<file path="src/rtl/tt_serial_sub.sv">
// Bit-serial subtractor, LSB first: diff = minuend - subtrahend over W enabled edges.
// start/ready/busy/done handshake; optional signed overflow via TT_SERIAL_SUB_SIGNED_EN.
//
// Ports:
//   clk, rst_n           clock, async active-low reset
//   ena                  clock enable (low = hold everything)
//   start                request, accepted in IDLE
//   minuend, subtrahend  W-bit operands latched on accept
//   ready, busy, done    IDLE / RUN / DONE state flags
//   diff, borrow_out     result and final borrow, held until next result
//   overflow             signed overflow (0 unless TT_SERIAL_SUB_SIGNED_EN)
module tt_serial_sub #(
  parameter int W  = 8,
  parameter int CW = 4
) (
  input  logic         clk,
  input  logic         rst_n,
  input  logic         ena,
  input  logic         start,
  input  logic [W-1:0] minuend,
  input  logic [W-1:0] subtrahend,
  output logic         ready,
  output logic         busy,
  output logic         done,
  output logic [W-1:0] diff,
  output logic         borrow_out,
  output logic         overflow
);

  typedef enum logic [1:0] {
    S_IDLE,
    S_RUN,
    S_DONE
  } state_t;

  state_t state, state_nx;

  logic [W-1:0]  a_sh, b_sh;
  logic [W-2:0]  res_sh;
  logic [W-1:0]  res_nx;
  logic [CW-1:0] cnt;
  logic          borrow;
  logic          a0, b0, d, borrow_nx, last;

  assign a0        = a_sh[0];
  assign b0        = b_sh[0];
  assign d         = a0 ^ b0 ^ borrow;
  assign borrow_nx = (~a0 & b0) | (~(a0 ^ b0) & borrow);
  assign res_nx    = {d, res_sh};
  assign last      = (cnt == CW'(W - 1));

  assign ready = (state == S_IDLE);
  assign busy  = (state == S_RUN);
  assign done  = (state == S_DONE);

  always_ff @(posedge clk or negedge rst_n) begin
    if (!rst_n) begin
      state <= S_IDLE;
    end else begin
      state <= state_nx;
    end
  end

  always_comb begin
    state_nx = state;
    if (ena) begin
      unique case (state)
        S_IDLE:  if (start) state_nx = S_RUN;
        S_RUN:   if (last) state_nx = S_DONE;
        S_DONE:  state_nx = S_IDLE;
        default: state_nx = S_IDLE;
      endcase
    end
  end

  always_ff @(posedge clk or negedge rst_n) begin
    if (!rst_n) begin
      a_sh       <= '0;
      b_sh       <= '0;
      res_sh     <= '0;
      cnt        <= '0;
      borrow     <= 1'b0;
      diff       <= '0;
      borrow_out <= 1'b0;
    end else if (ena) begin
      unique case (state)
        S_IDLE: begin
          if (start) begin
            a_sh   <= minuend;
            b_sh   <= subtrahend;
            borrow <= 1'b0;
            cnt    <= '0;
          end
        end
        S_RUN: begin
          a_sh   <= a_sh >> 1;
          b_sh   <= b_sh >> 1;
          res_sh <= res_nx[W-1:1];
          borrow <= borrow_nx;
          cnt    <= cnt + CW'(1);
          if (last) begin
            diff       <= res_nx;
            borrow_out <= borrow_nx;
          end
        end
        default: ;
      endcase
    end
  end

`ifdef TT_SERIAL_SUB_SIGNED_EN
  // On the last bit the shift regs hold the operand sign bits in [0]
  // and d is the result sign, so no separate sign capture is needed.
  logic ovf_q;

  always_ff @(posedge clk or negedge rst_n) begin
    if (!rst_n) begin
      ovf_q <= 1'b0;
    end else if (ena && state == S_RUN && last) begin
      ovf_q <= (a0 != b0) && (d != a0);
    end
  end

  assign overflow = ovf_q;
`else
  assign overflow = 1'b0;
`endif

endmodule
</file>
<file path="config.mk">
export PLATFORM = asap7
export DESIGN_NAME = tt_serial_sub
export DESIGN_NICKNAME = d
export VERILOG_FILES = /design/src/rtl/tt_serial_sub.sv
export SDC_FILE = /design/constraint.sdc
export NUM_CORES = 1
export LEC_CHECK = 0
export BUFFER_PORTS_ARGS = -buffer_cell BUFx2_ASAP7_75t_R
export CAP_MARGIN = 25
export CORE_ASPECT_RATIO = 1.75
export CORE_UTILIZATION = 35
export CORNER = BC
export CTS_CLUSTER_DIAMETER = 15
export DETAILED_ROUTE_END_ITERATION = 10
export PLACE_DENSITY = 0.54
export SLEW_MARGIN = 25
export SYNTH_ARGS = -nofsm -noshare
export SYNTH_HDL_FRONTEND = slang
export SYNTH_SLANG_ARGS = --single-unit
</file>
<file path="constraint.sdc">
# times in ps, capacitances in fF
create_clock -name clk -period 174 [get_ports clk]
set_input_delay 34.8 -clock clk [delete_from_list [all_inputs] [get_ports clk]]
set_output_delay 34.8 -clock clk [all_outputs]
set_load 10 [all_outputs]
</file>
## Word level (Yosys, flattened, before mapping)

Index checks and enable logic that the tools add are counted.

- $add $sub $neg: 1
- Eq/ne operators: 5
- Mux-type cells: 11
- Bitwise logic cells: 7
- Reductions and logical operators: 6

Operators by type and width:

| cell | number |
|---|---|
| one-hot mux 8 bit (2 select lines) | 2 |
| two-way mux 8 bit | 2 |
| AND reduction 3 bit | 3 |
| one-hot mux 4 bit (2 select lines) | 1 |
| adder 4 x 1 -> 4 bit, second input constant | 1 |
| == test 4 x 3 -> 1 bit, second input constant | 1 |
| two-way mux 2 bit | 2 |
| two-way mux 4 bit | 1 |
| one-hot mux 2 bit (2 select lines) | 1 |
| AND 1 bit | 2 |
| == test 2 x 1 -> 1 bit, second input constant | 1 |
| == test 2 bit, second input constant | 1 |
| zero test 2 bit | 1 |
| inequality test 2 x 1 -> 1 bit, second input constant | 1 |
| inequality test 2 bit, second input constant | 1 |
| NOT 1 bit | 2 |
| one-hot mux 1 bit (2 select lines) | 1 |
| AND reduction 2 bit | 1 |
| nonzero test 2 bit | 1 |
| bitwise XOR 1 bit | 2 |
| two-way mux 1 bit | 1 |
| OR 1 bit | 1 |

- Bits in registers: 39
- Input port bits: 20
- Output and inout port bits: 13
- Logic and storage cells: 38

## Longest topological paths before layout

Gate-level depths: netlist of the first run.

- Depth after elaboration: 5
- Mapped depth: 5
- Gate-level depth less buffers: 4

## Worst setup path after synthesis of the first run

Ideal clock, no wire load.

- Path kind: reg-to-reg
- From: register state[1]
- To: register a_sh[5]
- Setup time: 15.1 ps
- Arrival time: 155.1 ps
- Required time: 158.9 ps
- Setup slack: 3.8 ps
- Cell stages (with the launch flop): 5
- Buffers on the path: 1
- Cells stage by stage: DFFASRHQNx1 AND2x2 BUFx2 OA211x2 AOI21x1

- Longest elaborated chain between the ends: 3

Ends and longest elaborated chain:

| element | line | RTL |
|---|---|---|
| start: declaration | 36 | `state_t state, state_nx;` |
| start signal: assignment | 60 | `state <= state_nx;` |
| == test 2 x 1 -> 1 bit * | - |  |
| net busy | 23 | `output logic busy,` |
| nonzero test 2 bit (no source line) | - |  |
| AND reduction 3 bit (no source line) | - |  |
| end signal: assignment | 89 | `a_sh <= minuend;` |
| end signal: assignment | 96 | `a_sh <= a_sh >> 1;` |
| end: declaration | 38 | `logic [W-1:0] a_sh, b_sh;` |

The timed path passes the listed nets; every way through them passes the cells marked *.
A chain may end at the register's enable or synchronous reset.

## Worst setup path in the final report of the first run

- From: register state[0]
- To: output ready

- Longest elaborated chain between the ends: 1

Ends and longest elaborated chain:

| element | line | RTL |
|---|---|---|
| zero test 2 bit | 52 | `assign ready = (state == S_IDLE);` |
| end: declaration | 22 | `output logic ready,` |

Every way passes these cells.

==> impl_metrics.yaml, run 1 <==
clock_tree:
  h-tree-depth: 2
  worstSkewPairLatency_ps: 42
  tritoncts: "built"
  cts.clk_slew.worst_paths_ps: 17
  ctsHoldBuffers: 0
  cts_root_buf: "BUFx4_ASAP7_75t_R"
  cts_inserted_buffers: 5
  maximum_buffer_depth_of_the_clock_tree: 2
  cts.sinks: 39
layout:
  area_used_by_multi_input_combinational_logic_sq_um: 11.30
  fillCellCount: 457
  synthToLayoutAreaGrowth_pct: 32.06
  design.final.nets: 299
  design_area_sq_um: 37.84
  antenna_cells_inserted: 0
  drive_gt1_frac: 0.3513
  final-seq-area_sq_um: 14.78
  finish.utilization: 0.4681
critical_path:
  worstPathRequired_ps: 139
  slowest_stage: "DFFASRHQNx1_ASAP7_75t_R"
  worst-endpoint-arrival_ps: 146
  launch_point_of_the_worst_reg_to_reg_path: "state[1]"
  setup.worst_path.end_class: "output pin"
  rr_endpoint: "a_sh[2]"
  worstRegToRegCells: 5
  critical_path.startpoint_type: "flop"
  path_class: "reg -> out"
  setup.reg_to_reg.worst_slack_ps: 5
  critical-path-top-delay-family: "flip-flops"
  crit_path_cell_trace: "BUFx6f, AND2x4, BUFx12f"
  crit_fanout: 4
  critical_path.max_stage_delay_ps: 52
  timing.critical_path.buf_inv: 2
  path_depth: 3
placed_design:
  gpl.final_weighted_congestion: 0.5183
  postPlaceCellArea_sq_um: 34.98
  post-dp-hpwl_microns: 379.4
  io_buffer_count: 31
die:
  design.portCount: 33
  initial_core_util: 0.3544
  die-area_sq_um: 123.5
  core.rowCount: 44
  design.core.area_sq_um: 80.83
  die-width_microns: 8.839
  dieHeight_microns: 13.97
logic_synthesis:
  synth_largest_area_cell: "DFFASRHQNx1_ASAP7_75t_R"
  yosys_register_bits: 39
  ys_top_cells_by_area: "DFFASRHQNx1_ASAP7_75t_R, AOI21x1_ASAP7_75t_R, OA211x2_ASAP7_75t_R, INVx1_ASAP7_75t_R, OR3x1_ASAP7_75t_R"
  synth_sequential_area_ratio: 0.5160
  async_reset_ff_frac: 1.000
  synthesis.instances: 191
  avg_synthesized_cell_area_sq_um: 0.1500
  warnings_synthesis: 1
  dominantRegCellSynth: "DFFASRHQNx1_ASAP7_75t_R"
  netlist-cell-type-count: 28
  netlist_area_sq_um: 28.65
  yosys.cell_count.top_type: "DFFASRHQNx1_ASAP7_75t_R"
  synth.cells.most_frequent: "DFFASRHQNx1_ASAP7_75t_R, INVx1_ASAP7_75t_R, AOI21x1_ASAP7_75t_R"
  post-synth-top-area-fraction: 0.5160
run:
  maxCapViolCount: 0
sta:
  post-route-min-period_ps: 180.3
  final_critical_path_setup_slack_ps: -6.304
  fmax_ghz: 5.546
  finalHoldViolations: 0
  setup_repair_after_global_routing_missed_its_margin: "yes"
  layout_worst_path_cycle_share: 1.036
  slew_viol_final: 0
  worst_clock_skew_ps: 2.867
  slew_limit_headroom: 0.6063
  worst-slew-pin-transition_ps: 126.0
  setup-violations-final: 3
worst_hold_path:
  timing.hold.worst.class: "in -> reg"
  worst_hold_startpoint: "subtrahend[7]"
  worstHoldPathCells: 2
  hold_end: "b_sh[7]"
drt:
  wl_per_cell_microns: 1.510
  drt_pre_antenna_iters: 4
  drt.antenna.violating_nets: 0
  via_per_inst: 5.289
  routed-via-count: 1941
  post-route-drc-count: 0
  wirelength_microns: 554
  drt_iter0_drc: 24
power:
  p_leak_nw: 18.32
  vdd_drop_max_mv: 7.669
  power_density_of_the_placed_cells_nw_per_um2: 38810
global_routing:
  grt_remaining_overflow: 0
  gr-usage-all-layers: 0.05950
  grt_pass1_vias: 1945
  grt_pass1_wl_microns: 909
  maximum_number_of_pins_on_one_net_before_global_route_repair: 40
outcome:
  failed_checks: "negative setup slack"
  run_status: "complete, but fails checks"
-- worst max-delay path by stage --
stage / startpoint / end / slack, ps
5_1_grt: state[0] / ready / -11
2_1_floorplan: state[1] / a_sh[5] / 4
6_report: state[0] / ready / -6
4_1_cts: state[0] / ready / -6
3_3_place_gp: state[1] / b_sh[5] / -4
3_5_place_dp: state[1] / a_sh[2] / -8
-- worst reg2reg max path: stages, from the launching register on --
cell	delay [ps]
DFFASRHQNx1_ASAP7_75t_R	58
BUFx3_ASAP7_75t_R	24
NAND2x2_ASAP7_75t_R	13
AOI21x1_ASAP7_75t_R	17
OA211x2_ASAP7_75t_R	36
AOI21x1_ASAP7_75t_R	10
-- registers in the layout, indices dropped and copies added, names as in the netlist --
register,cells
borrow,1
state,2
b_sh,8
borrow_out,1
res_sh,7
cnt,4
a_sh,8
diff,8
-- per-stage QoR --
| step | setup TNS [ps] | cells | hold WS [ps] | power, mW | setup WS (ps) |
|---|---|---|---|---|---|
| after floorplan | 0 | 229 | 17.90 | 1.088 | 3.770 |
| after global placement | -47.34 | 347 | 38.53 | 1.207 | -3.884 |
| after detailed placement | -95.88 | 347 | 38.81 | 1.209 | -7.694 |
| after CTS | -13.01 | 367 | 2.487 | 1.480 | -6.100 |
| after global routing | -26.81 | 367 | 1.322 | 1.518 | -11.08 |
| final | -12.55 | 367 | 3.460 | 1.469 | -6.304 |
-- report_power, final --
part,total [mW],leakage [nW],switching (mW),internal [mW]
Combinational,0.634,13.0,0.363,0.271
Sequential,0.602,4.60,0.102,0.500
Clock,0.233,0.718,0.114,0.118
-- final cells by class --
cell class / instances / area share
multi-input combinational: 104 / 0.2987
clock inverter: 1 / 0.002312
sequential: 39 / 0.3908
timing repair buffer: 54 / 0.1322
tap: 88 / 0.06782
tie: 40 / 0.04624
clock buffer: 7 / 0.02158
inverter: 34 / 0.04046
-- placed cells by master, fill, tap and decap left out, types with 5 or more instances in the layout --
cell                     instances
AND3x1_ASAP7_75t_R               7
BUFx2_ASAP7_75t_R               30
BUFx3_ASAP7_75t_R               19
NAND2x1_ASAP7_75t_R             12
INVx1_ASAP7_75t_R               32
TIEHIx1_ASAP7_75t_R             39
AOI21x1_ASAP7_75t_R             21
DFFASRHQNx1_ASAP7_75t_R         39
BUFx4_ASAP7_75t_R                5
OA211x2_ASAP7_75t_R             14
OA21x2_ASAP7_75t_R              10
OR3x1_ASAP7_75t_R               14
-- timing repair --
action | 4_1_cts | 5_1_grt
setup endpoints to repair | 25 | 6
resized for setup | 19 | 1
pin swaps | 3 | 2
setup buffers | 10 | 0
gates cloned | 2 | 0
-- routing by layer --
layer,vias to the layer above,routed length [microns],track usage
M7,-,0,0
M6,0,0,0
M5,0,17,0.02453
M4,21,38,0.02425
M3,72,312,0.1330
M2,1085,184,0.1058
M1,763,-,-
-- cells by family (layout without fill, tap and decap cells) --
kind of cell / count (synthesis) / after routing / synth area share
adder cells (fa/ha/maj): 1 / 1 / 0.007125
buffers and inverters: 47 / 96 / 0.09924
AO/OA/AOI/OAI: 55 / 56 / 0.2188
other: 2 / 40 / 0.003053
AND/OR/NAND/NOR: 46 / 46 / 0.1501
XOR/XNOR: 1 / 1 / 0.005598
flip-flops: 39 / 39 / 0.5160
(Power assumes the default switching activity.)
==> run 2, diff against run 1 <==
Settings changed: CORE_UTILIZATION 35 to 55, PLACE_DENSITY 0.54 to 0.78.
==> run 2 against run 1 <==
The run still ends with negative setup slack unresolved; critical path depth did not move; clock-buffer cell count unchanged; setup slack better by 2.4 ps; sequential share of layout area is 0.38 points higher; largest cell class unchanged.
==> impl_metrics.yaml, run 2 (synthesis gave the netlist of run 1 again) <==
outcome:
  run_status: "complete, but fails checks"
  failed_checks: "negative setup slack"
drt:
  drt.antenna.violating_nets: 0
  wl_per_cell_microns: 1.570
  post-route-drc-count: 0
  drt_iter0_drc: 31
  wirelength_microns: 548
  via_per_inst: 5.794
  drt_pre_antenna_iters: 4
  routed-via-count: 2022
clock_tree:
  cts_inserted_buffers: 5
  cts_root_buf: "BUFx2_ASAP7_75t_R"
  cts.sinks: 39
  cts.clk_slew.worst_paths_ps: 26
  maximum_buffer_depth_of_the_clock_tree: 2
  ctsHoldBuffers: 0
  h-tree-depth: 2
  tritoncts: "built"
  worstSkewPairLatency_ps: 38
layout:
  drive_gt1_frac: 0.3513
  synthToLayoutAreaGrowth_pct: 30.79
  post_layout_cell_count: 349
  antenna_cells_inserted: 0
  reg_top3: "a_sh (8), b_sh (8), diff (8)"
  design.final.nets: 300
  design_area_sq_um: 37.47
  mostFrequentLayoutCells: "DFFASRHQNx1_ASAP7_75t_R, TIEHIx1_ASAP7_75t_R, BUFx2_ASAP7_75t_R"
  finish.utilization: 0.7343
sta:
  layout_worst_path_cycle_share: 1.023
  setup_repair_after_global_routing_missed_its_margin: "yes"
  slew_limit_headroom: 0.5944
  slew_viol_final: 0
  post-route-min-period_ps: 177.9
  fmax_ghz: 5.620
  final_critical_path_setup_slack_ps: -3.936
  worst_clock_skew_ps: 3.492
  tns_ps: -8.372
  worst-slew-pin-transition_ps: 129.8
  finalHoldViolations: 0
  timing.hold.ws_ps: 5.465
  setup-violations-final: 3
power:
  power_density_of_the_placed_cells_nw_per_um2: 38720
  p_seq_frac: 0.415
  p_sw_uw: 575.8
  combPwrFrac: 0.441
  vdd_drop_max_mv: 18.16
  p_int_uw: 875.1
  netSwitchingFraction: 0.3968
  power.clock.fraction: 0.144
  p_leak_nw: 18.69
  design_power_total_mw: 1.451
placed_design:
  io_buffer_count: 31
  pre_cts_ws_ps: -4.239
  post-dp-hpwl_microns: 373.3
  place.detailed.instances: 328
  gpl.final_weighted_congestion: 0.5021
  postPlaceCellArea_sq_um: 34.37
global_routing:
  maximum_number_of_pins_on_one_net_before_global_route_repair: 40
  grt_remaining_overflow: 0
  grt_pass1_wl_microns: 920
  gr-usage-all-layers: 0.08129
  grt_pass1_vias: 2026
die:
  initial_core_util: 0.5614
  design.core.area_sq_um: 51.03
  core.rowCount: 35
  design.portCount: 33
  die-area_sq_um: 86.08
  die-width_microns: 7.455
  dieHeight_microns: 11.55
run:
  maxCapViolCount: 0
critical_path:
  worst-endpoint-arrival_ps: 143
  path_class: "reg -> out"
  worstPathRequired_ps: 139
  critical_path.startpoint_type: "flop"
  setup.worst_path.end_class: "output pin"
  crit_fanout: 4
worst_hold_path:
  timing.hold.worst.class: "in -> reg"
run 2: cell count changes in the layout (fill, tap and decap cells not counted):
cell                change
BUFx8_ASAP7_75t_R       +1
BUFx4f_ASAP7_75t_R      +1
BUFx4_ASAP7_75t_R       -5
INVx4_ASAP7_75t_R       -1
BUFx2_ASAP7_75t_R       +4
BUFx3_ASAP7_75t_R       -3
BUFx6f_ASAP7_75t_R      +3
run 2: final cells by class:
class,instances,area (sq um)
clock buffers,7,0.7727
tie cells,40,1.750
inverters,34,1.531
fillers,255,13.56
multi-input cells,104,11.30
well taps,70,2.041
flip-flops and latches,39,14.78
repair buffers,55,5.293
run 2: path summary, 6_finish.rpt:
path	from	to	slack [ps]	cells past startpoint
worst max-delay path	state[0]	ready	-4	3
worst min-delay path	minuend[7]	a_sh[7]	5	2
worst max register to register	state[1]	a_sh[1]	3	7
worst min register to register	borrow	borrow	39	1
max in group asynchronous	rst_n	a_sh[5]	131	1
min in group asynchronous	rst_n	cnt[0]	14	1
run 2: per-layer routing:
| metal | GRT usage | up-vias | wire (microns) | share of wire |
|---|---|---|---|---|
| M6 | 0 | 0 | 0 | 0 |
| M5 | 0.03327 | 0 | 21 | 0.038 |
| M3 | 0.1803 | 117 | 313 | 0.57 |
| M2 | 0.1571 | 1121 | 168 | 0.31 |
| M1 | - | 764 | - | - |
| M7 | 0 | - | 0 | 0 |
| M4 | 0.02431 | 20 | 44 | 0.080 |
run 2: power by group through the flow:
stage | Combinational [mW] | Clock (mW) | Sequential [mW]
global route | 0.664 | 0.219 | 0.613
global placement | 0.591 | 0 | 0.611
finish | 0.639 | 0.209 | 0.603
detailed placement | 0.594 | 0 | 0.614
CTS | 0.631 | 0.211 | 0.603
floorplan | 0.478 | 0 | 0.610
run 2: timing repair:
| item | CTS | global route |
|---|---|---|
| pin swaps | 1 | 1 |
| setup buffers | 10 | 1 |
| gates cloned | 2 | 1 |
| gates resized for setup | 15 | 9 |
| endpoints found under the setup margin | 20 | 25 |
run 2: worst max-delay path, stage by stage, from the launching register on:
cell and delay [ps]:
DFFASRHQNx1_ASAP7_75t_R 54, BUFx6f_ASAP7_75t_R 20, AND2x4_ASAP7_75t_R 15, BUFx12f_ASAP7_75t_R 14
==> run 3, diff against run 2 <==
Settings changed: SETUP_SLACK_MARGIN from default to 50.0.
==> run 3 against run 2 <==
The flow still finishes with violations (negative setup slack); flip-flop and latch count did not move; critical path depth did not move; clock-buffer cell count rose by 1; maximum frequency fell by 2.5%; sequential power rose by 1%; non-clock buffer count rose by 15; register-to-register slack got worse by 9.9 ps; critical path type unchanged; largest cell class unchanged; largest power group unchanged.
==> impl_metrics.yaml, run 3 (synthesis gave the netlist of run 1 again) <==
power:
  combPwrFrac: 0.488
  design_power_total_mw: 1.583
  p_seq_frac: 0.387
  vdd_drop_max_mv: 18.04
  power_density_of_the_placed_cells_nw_per_um2: 39050
  p_leak_nw: 21.77
  netSwitchingFraction: 0.3898
  p_int_uw: 966.0
  power.clock.fraction: 0.126
  p_sw_uw: 617.0
sta:
  post-route-min-period_ps: 182.4
  slew_limit_headroom: 0.5993
  worst_clock_skew_ps: 3.322
  fmax_ghz: 5.482
  setup-violations-final: 20
  slew_viol_final: 0
  setup_repair_after_global_routing_missed_its_margin: "yes"
  final_critical_path_setup_slack_ps: -8.420
  tns_ps: -97.67
  layout_worst_path_cycle_share: 1.048
  worst-slew-pin-transition_ps: 128.2
  finalHoldViolations: 0
global_routing:
  gr-usage-all-layers: 0.08258
  grt_pass1_vias: 2010
  maximum_number_of_pins_on_one_net_before_global_route_repair: 40
  grt_pass1_wl_microns: 927
  grt_remaining_overflow: 0
layout:
  drive_gt1_frac: 0.4257
  antenna_cells_inserted: 0
  mostFrequentLayoutCells: "DFFASRHQNx1_ASAP7_75t_R, TIEHIx1_ASAP7_75t_R, INVx1_ASAP7_75t_R"
  finish.utilization: 0.7943
  design.final.nets: 316
  fillCellCount: 232
  post_layout_cell_count: 366
  synthToLayoutAreaGrowth_pct: 41.47
  reg_top3: "a_sh (8), b_sh (8), diff (8)"
clock_tree:
  ctsHoldBuffers: 0
  tritoncts: "built"
  cts_inserted_buffers: 5
  cts.sinks: 39
  cts_root_buf: "BUFx2_ASAP7_75t_R"
  cts.clk_slew.worst_paths_ps: 25
  h-tree-depth: 2
  worstSkewPairLatency_ps: 39
  maximum_buffer_depth_of_the_clock_tree: 2
critical_path:
  worstPathRequired_ps: 139
  worst-endpoint-arrival_ps: 148
  path_class: "reg -> out"
  crit_fanout: 4
  setup.worst_path.end_class: "output pin"
  critical_path.startpoint_type: "flop"
  setup.reg_to_reg.worst_slack_ps: -7
drt:
  drt_iter0_drc: 39
  post-route-drc-count: 0
  wl_per_cell_microns: 1.577
  wirelength_microns: 577
  via_per_inst: 5.874
  routed-via-count: 2150
  drt_pre_antenna_iters: 2
  drt.antenna.violating_nets: 0
placed_design:
  gpl.final_weighted_congestion: 0.4942
  pre_cts_ws_ps: -2.445
  io_buffer_count: 31
  place.detailed.instances: 331
  post-dp-hpwl_microns: 353.7
die:
  core.rowCount: 35
  die-area_sq_um: 86.08
  die-width_microns: 7.455
  initial_core_util: 0.5614
  design.portCount: 33
  dieHeight_microns: 11.55
  design.core.area_sq_um: 51.03
outcome:
  failed_checks: "negative setup slack"
  run_status: "complete, but fails checks"
run:
  maxCapViolCount: 0
worst_hold_path:
  timing.hold.worst.class: "in -> reg"
## run 3: cell types whose count changed in the layout (fill, tap and decap cells not counted), moves of 7 or more
cell,change
BUFx6f_ASAP7_75t_R,+18
BUFx2_ASAP7_75t_R,-8
NAND2x1_ASAP7_75t_R,-7
NAND2x2_ASAP7_75t_R,+7
BUFx3_ASAP7_75t_R,+8
## run 3: repair_timing
| action | in CTS | in global routing |
|---|---|---|
| resized for setup | 65 | 12 |
| setup buffers | 15 | 5 |
| cloned | 7 | 0 |
| pin swaps | 6 | 6 |
| endpoints found under the setup margin | 51 | 51 |
## run 3: stage by stage
stage	hold WS, ps	cell area, sq um
2_1_floorplan	17.90	30.84
3_3_place_gp	38.30	34.80
3_5_place_dp	38.71	34.80
4_1_cts	4.514	39.56
5_1_grt	2.449	40.53
6_report	4.758	40.53
## run 3: worst paths after layout
kind	startpoint	end	depth (start not counted)
min	subtrahend[7]	b_sh[7]	2
max reg2reg	state[1]	b_sh[0]	7
max in group asynchronous	rst_n	b_sh[4]	1
max	state[1]	busy	3
min in group asynchronous	rst_n	diff[0]	1
min reg2reg	borrow	borrow	1
## run 3: area by class of cell
type | count | area [sq um] | share of cell area
tie cells | 40 | 1.750 | 0.04317
clock buffers | 8 | 0.7436 | 0.01835
repair buffers | 70 | 7.625 | 0.1881
inverters | 34 | 1.545 | 0.03813
flip-flops and latches | 39 | 14.78 | 0.3647
well taps | 70 | 2.041 | 0.05036
multi-input cells | 105 | 12.04 | 0.2971
## run 3: metal layers
metal,global-route usage,wire length [microns],vias up
M4,0.02244,43,21
M2,0.1559,179,1197
M1,-,-,799
M3,0.1891,333,133
M5,0.03187,21,0
M6,0,0,0
M7,0,0,-
## run 3: worst max-delay path, cell delays in order (launching register included)
cell and delay [ps]:
DFFASRHQNx1_ASAP7_75t_R 52, BUFx3_ASAP7_75t_R 22, AND2x4_ASAP7_75t_R 17, BUFx6f_ASAP7_75t_R 16
## run 3: power groups by stage
| stage | Combinational [mW] | Clock [mW] | Sequential, mW |
|---|---|---|---|
| after detailed placement | 0.600 | 0 | 0.613 |
| after floorplan | 0.490 | 0 | 0.610 |
| after global routing | 0.796 | 0.208 | 0.620 |
| final | 0.772 | 0.199 | 0.612 |
| after CTS | 0.751 | 0.200 | 0.603 |
| after global placement | 0.596 | 0 | 0.612 |
